### src/rtl/oflow_iou_sched_if.sv
// Bundle of history-write, request, IoU-engine and result signals for oflow_iou_sched.
// Field widths come from the legacy range macros BBOX_POSITION_FRAME, WIDTH_LEN, HEIGHT_LEN and IOU_LEN.
`ifndef BBOX_POSITION_FRAME
`define BBOX_POSITION_FRAME 39:0
`endif
`ifndef WIDTH_LEN
`define WIDTH_LEN 9:0
`endif
`ifndef HEIGHT_LEN
`define HEIGHT_LEN 9:0
`endif
`ifndef IOU_LEN
`define IOU_LEN 21:0
`endif

interface oflow_iou_sched_if #(
  parameter int IDX_W = 3
);
  logic                        hist_wr_en;
  logic [IDX_W-1:0]            hist_wr_idx;
  logic                        hist_wr_clr;
  logic [`BBOX_POSITION_FRAME] hist_pos;
  logic [`WIDTH_LEN]           hist_w;
  logic [`HEIGHT_LEN]          hist_h;

  logic                        req_valid;
  logic                        req_ready;
  logic [`BBOX_POSITION_FRAME] req_pos;
  logic [`WIDTH_LEN]           req_w;
  logic [`HEIGHT_LEN]          req_h;
  logic [`IOU_LEN]             iou_thresh;

  logic                        iou_start;
  logic [`BBOX_POSITION_FRAME] bbox_position_frame_k;
  logic [`BBOX_POSITION_FRAME] bbox_position_frame_history;
  logic [`WIDTH_LEN]           bbox_w_frame_k;
  logic [`WIDTH_LEN]           bbox_w_frame_history;
  logic [`HEIGHT_LEN]          bbox_h_frame_k;
  logic [`HEIGHT_LEN]          bbox_h_frame_history;
  logic                        valid_iou;
  logic [`IOU_LEN]             iou;

  logic                        res_valid;
  logic                        res_ready;
  logic [IDX_W-1:0]            res_idx;
  logic [`IOU_LEN]             res_iou;
  logic                        res_match;
  logic                        res_err;

  modport slave (
    input  hist_wr_en, hist_wr_idx, hist_wr_clr, hist_pos, hist_w, hist_h,
    input  req_valid, req_pos, req_w, req_h, iou_thresh,
    output req_ready,
    output iou_start, bbox_position_frame_k, bbox_position_frame_history,
    output bbox_w_frame_k, bbox_w_frame_history, bbox_h_frame_k, bbox_h_frame_history,
    input  valid_iou, iou,
    output res_valid, res_idx, res_iou, res_match, res_err,
    input  res_ready
  );

  modport master (
    output hist_wr_en, hist_wr_idx, hist_wr_clr, hist_pos, hist_w, hist_h,
    output req_valid, req_pos, req_w, req_h, iou_thresh,
    input  req_ready,
    input  iou_start, bbox_position_frame_k, bbox_position_frame_history,
    input  bbox_w_frame_k, bbox_w_frame_history, bbox_h_frame_k, bbox_h_frame_history,
    output valid_iou, iou,
    input  res_valid, res_idx, res_iou, res_match, res_err,
    output res_ready
  );
endinterface

### src/rtl/oflow_iou_sched.sv
// Scans the history bbox table, runs the IoU engine once per valid slot and reports the lowest-IoU slot.
// Optional WAIT watchdog selected by macro OFLOW_IOU_SCHED_TIMEOUT_EN (res_err tied low when undefined).
`ifndef BBOX_POSITION_FRAME
`define BBOX_POSITION_FRAME 39:0
`endif
`ifndef WIDTH_LEN
`define WIDTH_LEN 9:0
`endif
`ifndef HEIGHT_LEN
`define HEIGHT_LEN 9:0
`endif
`ifndef IOU_LEN
`define IOU_LEN 21:0
`endif

module oflow_iou_sched #(
  parameter int NUM_HIST    = 8,
  parameter int IDX_W       = 3,
  parameter int TIMEOUT_CYC = 64
) (
  input logic              clk,
  input logic              reset,
  oflow_iou_sched_if.slave bus
);

  localparam logic [2:0] IDLE  = 3'd0;
  localparam logic [2:0] SCAN  = 3'd1;
  localparam logic [2:0] ISSUE = 3'd2;
  localparam logic [2:0] WAIT  = 3'd3;
  localparam logic [2:0] DONE  = 3'd4;

  logic [2:0]                  state;
  // Extra MSB lets the scan terminate at NUM_HIST without wrapping to slot 0
  logic [IDX_W:0]              ptr;
  logic [IDX_W-1:0]            slot;

  logic [NUM_HIST-1:0]         hist_vld;
  logic [`BBOX_POSITION_FRAME] hist_pos_mem [NUM_HIST];
  logic [`WIDTH_LEN]           hist_w_mem   [NUM_HIST];
  logic [`HEIGHT_LEN]          hist_h_mem   [NUM_HIST];

  logic [`BBOX_POSITION_FRAME] k_pos;
  logic [`WIDTH_LEN]           k_w;
  logic [`HEIGHT_LEN]          k_h;
  logic [`IOU_LEN]             thresh;
  logic [`IOU_LEN]             best_iou;
  logic [IDX_W-1:0]            best_idx;
  logic                        found;
  logic                        hist_wr;

`ifdef OFLOW_IOU_SCHED_TIMEOUT_EN
  localparam int CNT_W = $clog2(TIMEOUT_CYC + 1);
  localparam logic [CNT_W-1:0] WD_LAST = CNT_W'(TIMEOUT_CYC - 1);
  logic [CNT_W-1:0] wd_cnt;
  logic             err_q;
`else
  logic unused_cfg;
  assign unused_cfg = (TIMEOUT_CYC != 0);
`endif

  assign slot    = ptr[IDX_W-1:0];
  assign hist_wr = (state == IDLE) && bus.hist_wr_en;

  // Table payload carries no reset; only the valid bits matter after reset
  always_ff @(posedge clk) begin
    if (hist_wr && !bus.hist_wr_clr) begin
      hist_pos_mem[bus.hist_wr_idx] <= bus.hist_pos;
      hist_w_mem[bus.hist_wr_idx]   <= bus.hist_w;
      hist_h_mem[bus.hist_wr_idx]   <= bus.hist_h;
    end
  end

  always_ff @(posedge clk) begin
    if (reset) begin
      state    <= IDLE;
      ptr      <= '0;
      hist_vld <= '0;
      best_iou <= '1;
      best_idx <= '0;
      found    <= 1'b0;
      k_pos    <= '0;
      k_w      <= '0;
      k_h      <= '0;
      thresh   <= '0;
`ifdef OFLOW_IOU_SCHED_TIMEOUT_EN
      wd_cnt   <= '0;
      err_q    <= 1'b0;
`endif
    end else begin
      case (state)
        IDLE: begin
          if (hist_wr) hist_vld[bus.hist_wr_idx] <= !bus.hist_wr_clr;
          if (bus.req_valid) begin
            k_pos    <= bus.req_pos;
            k_w      <= bus.req_w;
            k_h      <= bus.req_h;
            thresh   <= bus.iou_thresh;
            ptr      <= '0;
            best_iou <= '1;
            best_idx <= '0;
            found    <= 1'b0;
`ifdef OFLOW_IOU_SCHED_TIMEOUT_EN
            err_q    <= 1'b0;
`endif
            state    <= SCAN;
          end
        end
        SCAN: begin
          if (ptr[IDX_W]) begin
            state <= DONE;
          end else if (hist_vld[slot]) begin
            found <= 1'b1;
            state <= ISSUE;
          end else begin
            ptr <= ptr + 1'b1;
          end
        end
        ISSUE: begin
`ifdef OFLOW_IOU_SCHED_TIMEOUT_EN
          wd_cnt <= '0;
`endif
          state <= WAIT;
        end
        WAIT: begin
          // Strict compare keeps the earliest slot on equal IoU
          if (bus.valid_iou) begin
            if (bus.iou < best_iou) begin
              best_iou <= bus.iou;
              best_idx <= slot;
            end
            ptr   <= ptr + 1'b1;
            state <= SCAN;
          end
`ifdef OFLOW_IOU_SCHED_TIMEOUT_EN
          else if (wd_cnt == WD_LAST) begin
            err_q <= 1'b1;
            ptr   <= ptr + 1'b1;
            state <= SCAN;
          end else begin
            wd_cnt <= wd_cnt + 1'b1;
          end
`endif
        end
        DONE: begin
          if (bus.res_ready) state <= IDLE;
        end
        default: state <= IDLE;
      endcase
    end
  end

  // Operands hold from ISSUE through WAIT: ptr is frozen and table writes are blocked outside IDLE
  assign bus.bbox_position_frame_k       = k_pos;
  assign bus.bbox_w_frame_k              = k_w;
  assign bus.bbox_h_frame_k              = k_h;
  assign bus.bbox_position_frame_history = hist_pos_mem[slot];
  assign bus.bbox_w_frame_history        = hist_w_mem[slot];
  assign bus.bbox_h_frame_history        = hist_h_mem[slot];

  assign bus.req_ready = (state == IDLE);
  assign bus.iou_start = (state == ISSUE);
  assign bus.res_valid = (state == DONE);
  assign bus.res_idx   = best_idx;
  assign bus.res_iou   = best_iou;
  assign bus.res_match = found && (best_iou <= thresh);
`ifdef OFLOW_IOU_SCHED_TIMEOUT_EN
  assign bus.res_err   = err_q;
`else
  assign bus.res_err   = 1'b0;
`endif

endmodule

### src/flat_wrapper.sv
// flat-port wrapper written by rule: the top's interface ports become plain ports
module oflow_iou_sched_flat 
#(
  parameter int NUM_HIST    = 8,
  parameter int IDX_W       = 3,
  parameter int TIMEOUT_CYC = 64
)
  (clk, reset, bus_hist_wr_en, bus_hist_wr_idx, bus_hist_wr_clr, bus_hist_pos, bus_hist_w, bus_hist_h, bus_req_valid, bus_req_pos, bus_req_w, bus_req_h, bus_iou_thresh, bus_req_ready, bus_iou_start, bus_bbox_position_frame_k, bus_bbox_position_frame_history, bus_bbox_w_frame_k, bus_bbox_w_frame_history, bus_bbox_h_frame_k, bus_bbox_h_frame_history, bus_valid_iou, bus_iou, bus_res_valid, bus_res_idx, bus_res_iou, bus_res_match, bus_res_err, bus_res_ready);
  oflow_iou_sched_if #(.IDX_W(IDX_W)) bus_i ();
  input logic clk;
  input logic reset;
  input wire logic [$bits(bus_i.hist_wr_en)-1:0] bus_hist_wr_en;
  input wire logic [$bits(bus_i.hist_wr_idx)-1:0] bus_hist_wr_idx;
  input wire logic [$bits(bus_i.hist_wr_clr)-1:0] bus_hist_wr_clr;
  input wire logic [$bits(bus_i.hist_pos)-1:0] bus_hist_pos;
  input wire logic [$bits(bus_i.hist_w)-1:0] bus_hist_w;
  input wire logic [$bits(bus_i.hist_h)-1:0] bus_hist_h;
  input wire logic [$bits(bus_i.req_valid)-1:0] bus_req_valid;
  input wire logic [$bits(bus_i.req_pos)-1:0] bus_req_pos;
  input wire logic [$bits(bus_i.req_w)-1:0] bus_req_w;
  input wire logic [$bits(bus_i.req_h)-1:0] bus_req_h;
  input wire logic [$bits(bus_i.iou_thresh)-1:0] bus_iou_thresh;
  output wire logic [$bits(bus_i.req_ready)-1:0] bus_req_ready;
  output wire logic [$bits(bus_i.iou_start)-1:0] bus_iou_start;
  output wire logic [$bits(bus_i.bbox_position_frame_k)-1:0] bus_bbox_position_frame_k;
  output wire logic [$bits(bus_i.bbox_position_frame_history)-1:0] bus_bbox_position_frame_history;
  output wire logic [$bits(bus_i.bbox_w_frame_k)-1:0] bus_bbox_w_frame_k;
  output wire logic [$bits(bus_i.bbox_w_frame_history)-1:0] bus_bbox_w_frame_history;
  output wire logic [$bits(bus_i.bbox_h_frame_k)-1:0] bus_bbox_h_frame_k;
  output wire logic [$bits(bus_i.bbox_h_frame_history)-1:0] bus_bbox_h_frame_history;
  input wire logic [$bits(bus_i.valid_iou)-1:0] bus_valid_iou;
  input wire logic [$bits(bus_i.iou)-1:0] bus_iou;
  output wire logic [$bits(bus_i.res_valid)-1:0] bus_res_valid;
  output wire logic [$bits(bus_i.res_idx)-1:0] bus_res_idx;
  output wire logic [$bits(bus_i.res_iou)-1:0] bus_res_iou;
  output wire logic [$bits(bus_i.res_match)-1:0] bus_res_match;
  output wire logic [$bits(bus_i.res_err)-1:0] bus_res_err;
  input wire logic [$bits(bus_i.res_ready)-1:0] bus_res_ready;
  assign bus_i.hist_wr_en = bus_hist_wr_en;
  assign bus_i.hist_wr_idx = bus_hist_wr_idx;
  assign bus_i.hist_wr_clr = bus_hist_wr_clr;
  assign bus_i.hist_pos = bus_hist_pos;
  assign bus_i.hist_w = bus_hist_w;
  assign bus_i.hist_h = bus_hist_h;
  assign bus_i.req_valid = bus_req_valid;
  assign bus_i.req_pos = bus_req_pos;
  assign bus_i.req_w = bus_req_w;
  assign bus_i.req_h = bus_req_h;
  assign bus_i.iou_thresh = bus_iou_thresh;
  assign bus_req_ready = bus_i.req_ready;
  assign bus_iou_start = bus_i.iou_start;
  assign bus_bbox_position_frame_k = bus_i.bbox_position_frame_k;
  assign bus_bbox_position_frame_history = bus_i.bbox_position_frame_history;
  assign bus_bbox_w_frame_k = bus_i.bbox_w_frame_k;
  assign bus_bbox_w_frame_history = bus_i.bbox_w_frame_history;
  assign bus_bbox_h_frame_k = bus_i.bbox_h_frame_k;
  assign bus_bbox_h_frame_history = bus_i.bbox_h_frame_history;
  assign bus_i.valid_iou = bus_valid_iou;
  assign bus_i.iou = bus_iou;
  assign bus_res_valid = bus_i.res_valid;
  assign bus_res_idx = bus_i.res_idx;
  assign bus_res_iou = bus_i.res_iou;
  assign bus_res_match = bus_i.res_match;
  assign bus_res_err = bus_i.res_err;
  assign bus_i.res_ready = bus_res_ready;
  oflow_iou_sched #(.NUM_HIST(NUM_HIST), .IDX_W(IDX_W), .TIMEOUT_CYC(TIMEOUT_CYC)) u_core (.clk(clk), .reset(reset), .bus(bus_i));
endmodule
### config.mk
export PLATFORM = asap7
export DESIGN_NAME = oflow_iou_sched_flat
export DESIGN_NICKNAME = d
export VERILOG_FILES = /design/src/rtl/oflow_iou_sched_if.sv /design/src/rtl/oflow_iou_sched.sv /design/src/flat_wrapper.sv
export SDC_FILE = /design/constraint.sdc
export NUM_CORES = 1
export LEC_CHECK = 0
export ABC_CLOCK_PERIOD_IN_PS = 260
export BUFFER_PORTS_ARGS = -buffer_cell BUFx2_ASAP7_75t_R
export CAP_MARGIN = 20
export CORE_UTILIZATION = 45
export CORNER = BC
export DETAILED_ROUTE_END_ITERATION = 12
export PLACE_DENSITY = 0.77
export SETUP_SLACK_MARGIN = 15.0
export SYNTH_ARGS = -nofsm -noshare
export SYNTH_HDL_FRONTEND = slang
export SYNTH_SLANG_ARGS = --single-unit
export TNS_END_PERCENT = 1
### constraint.sdc
# times in ps, capacitances in fF
create_clock -name clk -period 260 [get_ports clk]
set_input_delay 52 -clock clk [delete_from_list [all_inputs] [get_ports clk]]
set_output_delay 52 -clock clk [all_outputs]
set_load 10 [all_outputs]
-- Yosys cells after proc, flatten, opt, wreduce, memory -nomap -nowiden
Memory sizes are Yosys's and may differ from the RTL's. A register that Yosys moved wholly into a read port is not among the register bits.
Cells that the tools add are included.
- logic and storage cells: 84
- memories: 3
- output and inout bits: 150
- register bits: 123
- bits of input ports: 174
- memory bits (writable): 480
- eq/ne operators: 12
- order comparisons: 5
- reduce and logical (&&, ||, !) cells: 16
- add/subtract/negate cells: 1
- muxes and demuxes: 36
- memory list (memory ; words ; width ; rd ports ; clocked after memory_dff ; wr ports ; RTL line ; text):
    u_core.hist_pos_mem ; 8 ; 40 ; 1 ; 1 ; 1 ; oflow_iou_sched.sv:38 ; logic [`BBOX_POSITION_FRAME] hist_pos_mem [NUM_HIST];
    u_core.hist_h_mem ; 8 ; 10 ; 1 ; 1 ; 1 ; oflow_iou_sched.sv:40 ; logic [`HEIGHT_LEN] hist_h_mem [NUM_HIST];
    u_core.hist_w_mem ; 8 ; 10 ; 1 ; 1 ; 1 ; oflow_iou_sched.sv:39 ; logic [`WIDTH_LEN] hist_w_mem [NUM_HIST];
- operators with widths (kind ; number):
    22-bit 2-to-1 mux ; 3
    22-bit one-hot mux with 2 select lines ; 1
    3-bit 2-to-1 mux ; 14
    22-bit <= comparator ; 1
    22-bit less-than comparator ; 1
    4-bit 2-to-1 mux ; 4
    3-bit one-hot mux with 5 select lines ; 1
    4-bit one-hot mux with 3 select lines ; 1
    4-bit AND reduction ; 3
    8-bit bitwise mux ; 1
    3-bit by 4-bit less-than comparator with 1-bit output (second input constant) ; 2
    2-bit != test (second input constant) ; 4
    1-bit 2-to-1 mux ; 7
    3-bit by 2-bit equality test with 1-bit output (second input constant) ; 2
    2-bit by 1-bit != test with 1-bit output (second input constant) ; 3
    3-bit one-hot mux with 2 select lines ; 1
    5-bit AND reduction ; 1
    4-bit by 1-bit adder with 4-bit output (second input constant) ; 1
    1-bit logical AND ; 4
    2-bit AND reduction ; 2
    2-bit nonzero test ; 2
    1-bit binary-select mux with 3-bit select ; 1
    1-bit demux with 3-bit select ; 1
    3-bit by 1-bit equality test with 1-bit output (second input constant) ; 1
    8 further kinds ; 8

-- Depth between registers and ports, before layout
Gate-level depths: netlist (run 1).
- word-level depth: 7
- mapped depth: 9
- gate-level depth less buffers: 7

-- Worst setup path after synthesis (run 1)
No wires, ideal clock.
- path kind: register -> output
- from: reg u_core.best_iou[19], in the netlist u_core.bus.res_iou[19]
- to: out bus_res_match
- path slack: -15.2 ps
- cell stages (with the launch flop): 8
- arrival: 223.2 ps
- data required time: 208.0 ps
- buffers on the path: 0
- cells stage by stage: DFFHQNx1 INVx1 OA211x2 AND3x1 AND4x1 OA21x2 AOI211x1 AO31x2
- cells in the longest elaborated chain, start to end: 2
- RTL lines (what ; RTL line ; text):
    start: declaration ; oflow_iou_sched.sv:46 ; logic [`IOU_LEN] best_iou;
    start signal: assignment ; oflow_iou_sched.sv:128 ; best_iou <= bus.iou;
    22-bit <= comparator ; oflow_iou_sched.sv:165 ; assign bus.res_match = found && (best_iou <= thresh);
    1-bit logical AND ; oflow_iou_sched.sv:165 ;
    end: declaration ; flat_wrapper.sv:36 ; output wire logic [$bits(bus_i.res_match)-1:0] bus_res_match;
Every way passes these cells.

==> out/qor.csv, run 1 <==
metric,value,unit
period_share,1.27,
cts_root_buffer,BUFx8,
m3WireLength,4110,um
rsz0062_at_grt,yes,
seq_area_frac_synth,0.434,
track_usage,0.0993,
num_vias,28500,
grt_start_max_net_pins,75,
clk_pin_slew,14,ps
cts.sink_count,606,
postLayoutCellArea,470,sq um
rr_endpoint,u_core.bus.res_iou[4],
clkPwrFrac,0.151,
yosys_warnings,1,
leakage,319,nW
worst_slack,-69.0,ps
syn_nets,3409,
ant_nets,0,
wl_m4,1020,um
post-place-ws,-3.92,ps
highest_layer,M6,
critical_path_arrival,277,ps
relSlewSlack,0.646,
cp_max_fo,19,
drv_cap,0,
seqPwrFrac,0.416,
ys_ff_latch,606,
portBuffers,322,
insertion_delay,72,ps
min_path_type,in2reg,
yosys-top-cells-area,"DFFHQNx1 (43%), AO21x1 (13%), NOR2x1 (11%)",
critical_path_required,208,ps
place_area,439,sq um
cts_buffers,34,
dieWidth,32.1,um
synthArstFlopShare,0,
rr_worst_depth,9,
final_util,0.523,
power.switching,6.41,mW
synth_area,407,sq um
syn_to_final_growth,15.5,%
synth_cells,3235,
r2r_slack,-3,ps
grt_pass1_wl,13500,um
clockBufferDepth,3,
vias_per_cell,7.32,
cts_tree,done,
critPathCaptureType,output port,
overflow,0,
coreArea,900,sq um
synth_common_cells,"DFFHQNx1 (606), AO21x1 (582), NOR2x1 (493), INVx1 (296), OA211x2 (275)",
p_comb_frac,0.433,
worstMarginPinSlew,113,ps
post-synth-top-area-cell,DFFHQNx1,
total_power,18.7,mW
reg2reg_from,u_core.bus.res_iou[18],
final-setup-viol-count,73,
worstSetupPathType,reg2out,
drt-pass1-iter-count,4,
finalNetCount,3766,
yosysTopAreaCellShare,0.434,
drtIter0Drc,745,
place_hpwl,5900,um
die_h,32.1,um
outcome,"finished, violations left",
gp_congestion,0.584,
final_layout_size_suffix_gt1_frac,0.338,
violations,negative setup slack,
period_needed,329,ps
syn_avg_cell_area,0.126,sq um
initial_core_util,0.452,
synth_cell_types,38,
fmax,3.04,GHz
drt-total-wl,8860,um
hold_viol,0,
power.density,39800,nW/um^2
peakVddDrop,0.0114,V
skew,5.86,ps
n_antenna_cell,0,
finalSetupTns,-3835,ps
yosysMostFrequentCell,DFFHQNx1,
num_rows,111,
synth_ff_type,DFFHQNx1,
grt_pass1_vias,25500,
crit_path_end,bus_bbox_position_frame_history[39],
htreeDepth,2,
slew_viol_final,0,
io_pins,324,
start_kind,flip-flop,
intPower,12.3,mW
drc,0,
sw_frac_of_total,0.342,
wl_per_cell,2.27,um
m2Wirelength,3520,um
die_area,1030,sq um
[state kept, by name, indices dropped and copies added (netlist names), named ones only]
signal,flops
u_core.hist_h_mem,80
u_core.found,1
u_core.hist_pos_mem,320
u_core.bus.bbox_position_frame_k,40
u_core.thresh,22
u_core.bus.bbox_w_frame_k,10
u_core.bus.res_idx,3
u_core.state,3
u_core.hist_w_mem,80
u_core.hist_vld,8
u_core.bus.bbox_h_frame_k,10
u_core.ptr,4
u_core.bus.res_iou,22
[worst min path at each step]
stage,start,endpoint,slack (ps),cells after the start
2_1_floorplan,u_core.hist_h_mem[6][0],u_core.hist_h_mem[6][0],48,2
3_3_place_gp,u_core.hist_h_mem[7][3],u_core.hist_h_mem[7][3],49,2
3_5_place_dp,u_core.hist_h_mem[6][1],u_core.hist_h_mem[6][1],49,2
4_1_cts,bus_hist_pos[10],u_core.hist_pos_mem[3][10],0.4,2
5_1_grt,bus_iou_thresh[7],u_core.thresh[7],2,3
6_report,reset,u_core.ptr[3],8,2
[placed cells by master, fill, tap and decap left out, types with 3 or more instances in the layout]
| master | n |
|---|---|
| DFFHQNx1 | 600 |
| AO21x1 | 582 |
| NOR2x1 | 493 |
| BUFx2 | 339 |
| INVx1 | 282 |
| OA211x2 | 275 |
| NAND2x1 | 227 |
| OR2x2 | 130 |
| BUFx6f | 114 |
| OA21x2 | 95 |
| OR3x1 | 87 |
| BUFx3 | 79 |
| OAI21x1 | 65 |
| BUFx16f | 33 |
| XNOR2x2 | 21 |
| AOI21x1 | 15 |
| BUFx4f | 15 |
| BUFx12f | 15 |
| AND2x2 | 14 |
| MAJx2 | 14 |
| INVx2 | 12 |
| AND3x1 | 12 |
| AND4x1 | 9 |
| AND2x4 | 9 |
| BUFx24 | 8 |
| XOR2x2 | 7 |
| INVx3 | 5 |
| AO22x1 | 5 |
| BUFx8 | 5 |
| NAND2x2 | 4 |
| DFFHQNx2 | 4 |
| BUFx12 | 4 |
| XNOR2x1 | 3 |
| CKINVDCx12 | 3 |
[through the flow]
| step | std cells | hold slack [ps] |
|---|---|---|
| 6_report | 3894 | 7.91 |
| 5_1_grt | 3894 | 2.02 |
| 4_1_cts | 3873 | 0.380 |
| 3_5_place_dp | 3735 | 48.9 |
| 3_3_place_gp | 3735 | 48.7 |
| 2_1_floorplan | 3235 | 47.6 |
[cell families after synthesis]
group,share of synthesized area
compound gates,0.258
xor+xnor,0.0123
fa+ha+maj,0.00451
buf+inv,0.0772
flops,0.434
other cells,0.000107
simple gates,0.214
[worst max-delay path: stages, from the launching register on]
cell and delay (ps):
DFFHQNx3 57, BUFx4 30, BUFx24 21, OA211x2 32
OR3x1 21, OA21x2 15, BUFx6f 16
[metal layers]
layer  up-vias  track usage
M6           0            0
M2       15300        0.238
M1       11400            -
M3        1560        0.193
M5           4       0.0175
M4         191       0.0367
M7           -            0
[power by group through the flow]
stage / Sequential [mW] / Clock (mW) / Combinational, mW
3_5_place_dp: 7.91 / 0 / 7.60
3_3_place_gp: 7.91 / 0 / 7.54
6_report: 7.80 / 2.82 / 8.11
4_1_cts: 7.81 / 2.84 / 7.92
5_1_grt: 7.89 / 2.93 / 8.43
2_1_floorplan: 7.82 / 0 / 6.58
[cell type report]
| type | count | area [sq um] |
|---|---|---|
| Fill cell | 4245 | 430 |
| Sequential cell | 606 | 177 |
| Clock inverter | 11 | 2.11 |
| Timing Repair Buffer | 566 | 56.8 |
| Inverter | 296 | 13.3 |
| Multi-Input combinational cell | 2087 | 200 |
| Tie cell | 1 | 0.0437 |
| Tap cell | 278 | 8.11 |
| Clock buffer | 49 | 13.4 |
[what timing repair did]
item / 4_1_cts / 5_1_grt
resized for setup: 133 / 94
setup buffers: 3 / 11
pin swaps: 22 / 23
cloned: 0 / 7
setup endpoints to repair: 89 / 90
hold buffers: 75 / 3
endpoints found under the hold margin: 418 / 13
No activity file was read; power rests on OpenSTA's default activity.
==> run 2, diff against run 1 <==
BUFFER_PORTS_ARGS = unset   (was -buffer_cell BUFx2_ASAP7_75t_R)
DONT_BUFFER_PORTS = 1   (was unset)
PLACE_DENSITY = 0.73   (was 0.77)
==> run 2 against run 1 <==
The run still ends with negative setup slack unresolved. Setup slack worse by 5.0 ps. Sequential cell count unchanged. First-iteration DRC count down 6.0%. Hold slack worse by 4.3 ps. Fmax down 1.5%. Die area unchanged. Sequential power about the same. Power down 4.6%. Largest power group is now registers. Highest routed layer is now M7.
==> out/qor.csv, run 2 (synthesis results as in run 1) <==
metric,value,unit,change
htreeDepth,2,,unchanged
worstSetupPathType,reg2out,,
grt_pass1_vias,25100,,-1.4%
clk_pin_slew,17,ps,+4 ps
outcome,"finished, violations left",,
reg2reg_from,u_core.bus.res_iou[21],,
place_hpwl,5750,um,-2.7%
period_share,1.28,,+0.0194
start_kind,flip-flop,,
slew_viol_final,0,,unchanged
post-place-ws,10.1,ps,+14.0 ps
relSlewSlack,0.508,,-0.138
die_area,1030,sq um,unchanged
final_cell_mix,"DFFHQNx1 (599), AO21x1 (582), NOR2x1 (493)",,
finalSetupTns,-3472,ps,+363 ps
overflow,0,,unchanged
coreArea,900,sq um,unchanged
layout_commonest_cell,DFFHQNx1,,
drc,0,,unchanged
total_power,17.9,mW,-4.6%
place_area,415,sq um,-5.5%
grt_start_max_net_pins,85,,+13%
track_usage,0.100,,+0.000934
skew,7.26,ps,+1.40 ps
num_rows,111,,unchanged
power.density,39700,nW/um^2,-0.36%
cts_buffers,34,,unchanged
num_vias,28000,,-1.7%
largest-register,u_core.hist_pos_mem,,
worst_slack,-74.1,ps,-5.03 ps
critPathCaptureType,output port,,
final_layout_size_suffix_gt1_frac,0.307,,-0.0316
cts_tree,done,,
grt_pass1_wl,13500,um,+0.54%
cp_cell_sequence,"BUFx6f, BUFx24, OA211x2, OR3x1, OA21x2",,
io_pins,324,,unchanged
violations,negative setup slack,,
initial_core_util,0.452,,unchanged
postLayoutCellArea,450,sq um,-4.2%
critical_path_arrival,282,ps,+5 ps
drt-total-wl,8830,um,-0.29%
leakage,298,nW,-6.5%
portBuffers,0,,-100%
holdWs,3.61,ps,-4.30 ps
drv_cap,0,,unchanged
syn_to_final_growth,10.7,%,
cpMaxStageDelayCell,DFFHQNx3,,
dieWidth,32.1,um,unchanged
worstMarginPinSlew,157,ps,+44.3 ps
n_antenna_cell,0,,unchanged
min_path_type,in2reg,,
die_h,32.1,um,unchanged
rsz0062_at_grt,yes,,
crit_path_max_incr_delay,52,ps,-5 ps
period_needed,334,ps,+5.03 ps
vias_per_cell,7.50,,+2.6%
gp_congestion,0.578,,-0.93%
largest_reg_flops,320,,unchanged
critPathTopFamily,compound AO/OA/AOI/OAI gates,,
drtIter0Drc,700,,-6.0%
finalNetCount,3604,,-4.3%
ant_nets,0,,unchanged
final-setup-viol-count,64,,-12%
peakVddDrop,0.0101,V,-11%
insertion_delay,73,ps,about the same
fmax,2.99,GHz,-1.5%
cts_root_buffer,BUFx8,,
cts.sink_count,606,,unchanged
hold_viol,0,,unchanged
cp_max_fo,42,,+23
wl_per_cell,2.37,um,+4.0%
clockBufferDepth,3,,unchanged
min_from,bus_hist_pos[9],,
crit_buf_inv,2,,-1
critical_path_required,208,ps,about the same
top_regs,"u_core.hist_pos_mem x320, u_core.hist_h_mem x80, u_core.hist_w_mem x80",,
drt-pass1-iter-count,6,,+2
==> run 2: where the power goes <==
part | internal, mW | total, mW | switching, mW
Sequential | 6.54 | 7.79 | 1.26
Clock | 1.43 | 2.74 | 1.31
Combinational | 3.69 | 7.35 | 3.65
Total | 11.7 | 17.9 | 6.22
==> run 2: routing by layer <==
metal	GRT usage	routed length [um]
M7	0	1
M6	0	5
M5	0.0162	202
M4	0.0386	1080
M3	0.192	3980
M2	0.244	3560
==> run 2: worst paths after layout <==
kind,cells past startpoint,slack [ps],endpoint
worst max-delay path,5,-74,bus_bbox_position_frame_history[34]
worst min-delay path,2,4,u_core.hist_pos_mem[6][9]
worst min register to register,2,49,u_core.hist_pos_mem[3][25]
worst max register to register,9,-2,u_core.bus.res_iou[1]
==> run 2: area by class of cell <==
| type | instances | area [sq um] |
|---|---|---|
| sequential | 606 | 177 |
| tie | 1 | 0.0437 |
| fill | 4322 | 449 |
| inverter | 296 | 13.2 |
| clock inverter | 11 | 1.55 |
| timing repair buffer | 404 | 38.1 |
| tap | 278 | 8.11 |
| multi-input combinational | 2087 | 200 |
| clock buffer | 49 | 13.0 |
==> run 2: timing repair <==
item / in CTS / in global routing
gates resized for setup: 26 / 11
pin swaps: 39 / 22
setup buffers: 9 / 4
hold endpoints to repair: 568 / 10
hold buffers: 232 / 6
setup endpoints to repair: 87 / 134
cloned: 0 / 1
==> run 2: through the flow <==
stage	instances	util
finish	3732	0.501
global route	3732	0.501
CTS	3721	0.499
detailed placement	3420	0.461
global placement	3420	0.461
floorplan	3235	-
==> run 3, diff against run 2 <==
CORE_UTILIZATION = 30   (was 45)
PLACE_DENSITY = 0.57   (was 0.73)
==> run 3 against run 2 <==
First-iteration DRC count fell by 11%. Register-to-register slack barely moved. Sequential power barely moved. Fmax fell by 1.1%. The run still ends with negative setup slack unresolved. Setup slack got worse by 3.7 ps. Sequential share of layout area fell by 0.89 points. Sequential cell count did not move. Critical path depth did not move.
==> out/qor.csv, run 3 (synthesis results as in run 1) <==
metric,value,unit,change
grt_start_max_net_pins,67,,-21%
min_from,bus_valid_iou,,
final_util,0.341,,-0.159
finalNetCount,3692,,+2.4%
drtIter0Drc,622,,-11%
gp_congestion,0.556,,-3.8%
period_needed,338,ps,+3.71 ps
cts_buffers,35,,+2.9%
min_path_type,in2reg,,
overflow,0,,unchanged
hold_viol,0,,unchanged
wl_m4,1060,um,-1.8%
syn_to_final_growth,13.2,%,
m2Wirelength,4160,um,+17%
period_share,1.30,,+0.0143
htreeDepth,2,,unchanged
critical_path_arrival,286,ps,+4 ps
slew_viol_final,0,,unchanged
fmax,2.96,GHz,-1.1%
final_cell_mix,"DFFHQNx1 (599), AO21x1 (582), NOR2x1 (493)",,
skew,7.86,ps,+0.599 ps
worstMarginPinSlew,144,ps,-13.0 ps
n_antenna_cell,0,,unchanged
critical_path_required,208,ps,about the same
largest-register,u_core.hist_pos_mem,,
violations,negative setup slack,,
track_usage,0.0747,,-0.0255
ant_nets,0,,unchanged
place_area,416,sq um,+0.20%
cts.sink_count,606,,unchanged
die_area,1510,sq um,+47%
drc,0,,unchanged
hold_end,u_core.state[0],,
die_h,38.8,um,+21%
leakage,306,nW,+2.7%
cp_cell_sequence,"INVx6, BUFx12f, OA211x2, OR3x1, OA21x2",,
drt-pass1-iter-count,4,,-2
largest_reg_flops,320,,unchanged
insertion_delay,76,ps,+3 ps
top_regs,"u_core.hist_pos_mem x320, u_core.hist_h_mem x80, u_core.hist_w_mem x80",,
relSlewSlack,0.549,,+0.0406
drv_cap,0,,unchanged
coreArea,1350,sq um,+50%
clk_pin_slew,14,ps,-3 ps
layout_commonest_cell,DFFHQNx1,,
place_hpwl,6210,um,+8.1%
cts_tree,done,,
io_pins,324,,unchanged
num_vias,27900,,-0.21%
postLayoutCellArea,461,sq um,+2.3%
clockBufferDepth,3,,unchanged
final-setup-viol-count,74,,+16%
vias_per_cell,7.19,,-4.1%
m3WireLength,4310,um,+8.3%
cpMaxStageDelayCell,DFFHQNx3,,
dieWidth,38.8,um,+21%
rr_worst_depth,9,,unchanged
initial_core_util,0.301,,-0.151
holdWs,7.84,ps,+4.24 ps
portBuffers,0,,unchanged
reg2reg_from,u_core.bus.res_iou[21],,
critPathCaptureType,output port,,
total_power,18.2,mW,+1.5%
num_rows,136,,+23%
finalSetupTns,-3913,ps,-441 ps
nFillCells,6134,,+42%
outcome,"finished, violations left",,
drt-total-wl,9760,um,+10%
crit_path_max_incr_delay,61,ps,+9 ps
power.density,39400,nW/um^2,-0.77%
r2r_slack,-2,ps,about the same
grt_pass1_wl,14500,um,+6.8%
rr_endpoint,u_core.bus.res_iou[20],,
whs_path_depth,3,,+1
wl_per_cell,2.51,um,+6.1%
peakVddDrop,0.0117,V,+16%
grt_pass1_vias,25300,,+0.65%
cts_root_buffer,BUFx8,,
worstSetupPathType,reg2out,,
worst_slack,-77.8,ps,-3.71 ps
start_kind,flip-flop,,
cp_max_fo,41,,-2.4%
final_layout_size_suffix_gt1_frac,0.325,,+0.0184
rsz0062_at_grt,yes,,
## run 3: how the worst max path moves through the flow
stage               cells past startpoint  slack [ps]                    from                             endpoint
global placement                        4           4               flip-flop          bus_bbox_w_frame_history[2]
floorplan                               8          10  u_core.bus.res_iou[20]                u_core.bus.res_iou[0]
CTS                                     7         -70  u_core.bus.res_iou[14]                        bus_res_match
global route                            5         -96               flip-flop  bus_bbox_position_frame_history[21]
finish                                  5         -78               flip-flop  bus_bbox_position_frame_history[21]
detailed placement                      4          -5               flip-flop          bus_bbox_h_frame_history[9]
## run 3: metal layers
layer	GRT usage	vias to the layer above	share of wire
M6	0	0	0.00010
M3	0.137	1288	0.44
M5	0.0127	2	0.023
M4	0.0342	145	0.11
M1	-	11200	-
M7	0	-	0
M2	0.183	15300	0.43
## run 3: final cells by class
type                       count  area, sq um  share of cell area
multi-input combinational   2087          200               0.433
sequential                   606          177               0.384
timing repair buffer         491         45.6              0.0989
clock buffer                  56         13.9              0.0303
inverter                     296         13.2              0.0287
tap                          341         9.94              0.0216
clock inverter                 7         1.49             0.00323
tie                            1       0.0437           0.0000949
## run 3: per-stage QoR
stage	instances	worst slack [ps]
floorplan	3235	9.82
global placement	3477	4.28
detailed placement	3477	-4.92
CTS	3875	-70.0
global route	3885	-95.7
finish	3885	-77.8
## run 3: what timing repair did
action,4_1_cts,5_1_grt
pin swaps,5,27
gates cloned,2,6
setup buffers,8,4
hold endpoints to repair,599,0
endpoints found under the setup margin,88,112
hold buffers,325,0
gates resized for setup,37,27
## run 3: worst max-delay path: cells and delay by family, from the launching register on
| kind | cells | cell delay, ps |
|---|---|---|
| AO/OA/AOI/OAI | 2 | 69 |
| flip-flops | 1 | 61 |
| AND/OR/NAND/NOR | 1 | 21 |
| buffers and inverters | 2 | 35 |
## run 3: where the power goes
| part | switching [mW] | internal (mW) |
|---|---|---|
| clock | 1.34 | 1.52 |
| combinational | 3.72 | 3.79 |
| sequential | 1.25 | 6.54 |
| total | 6.30 | 11.8 |
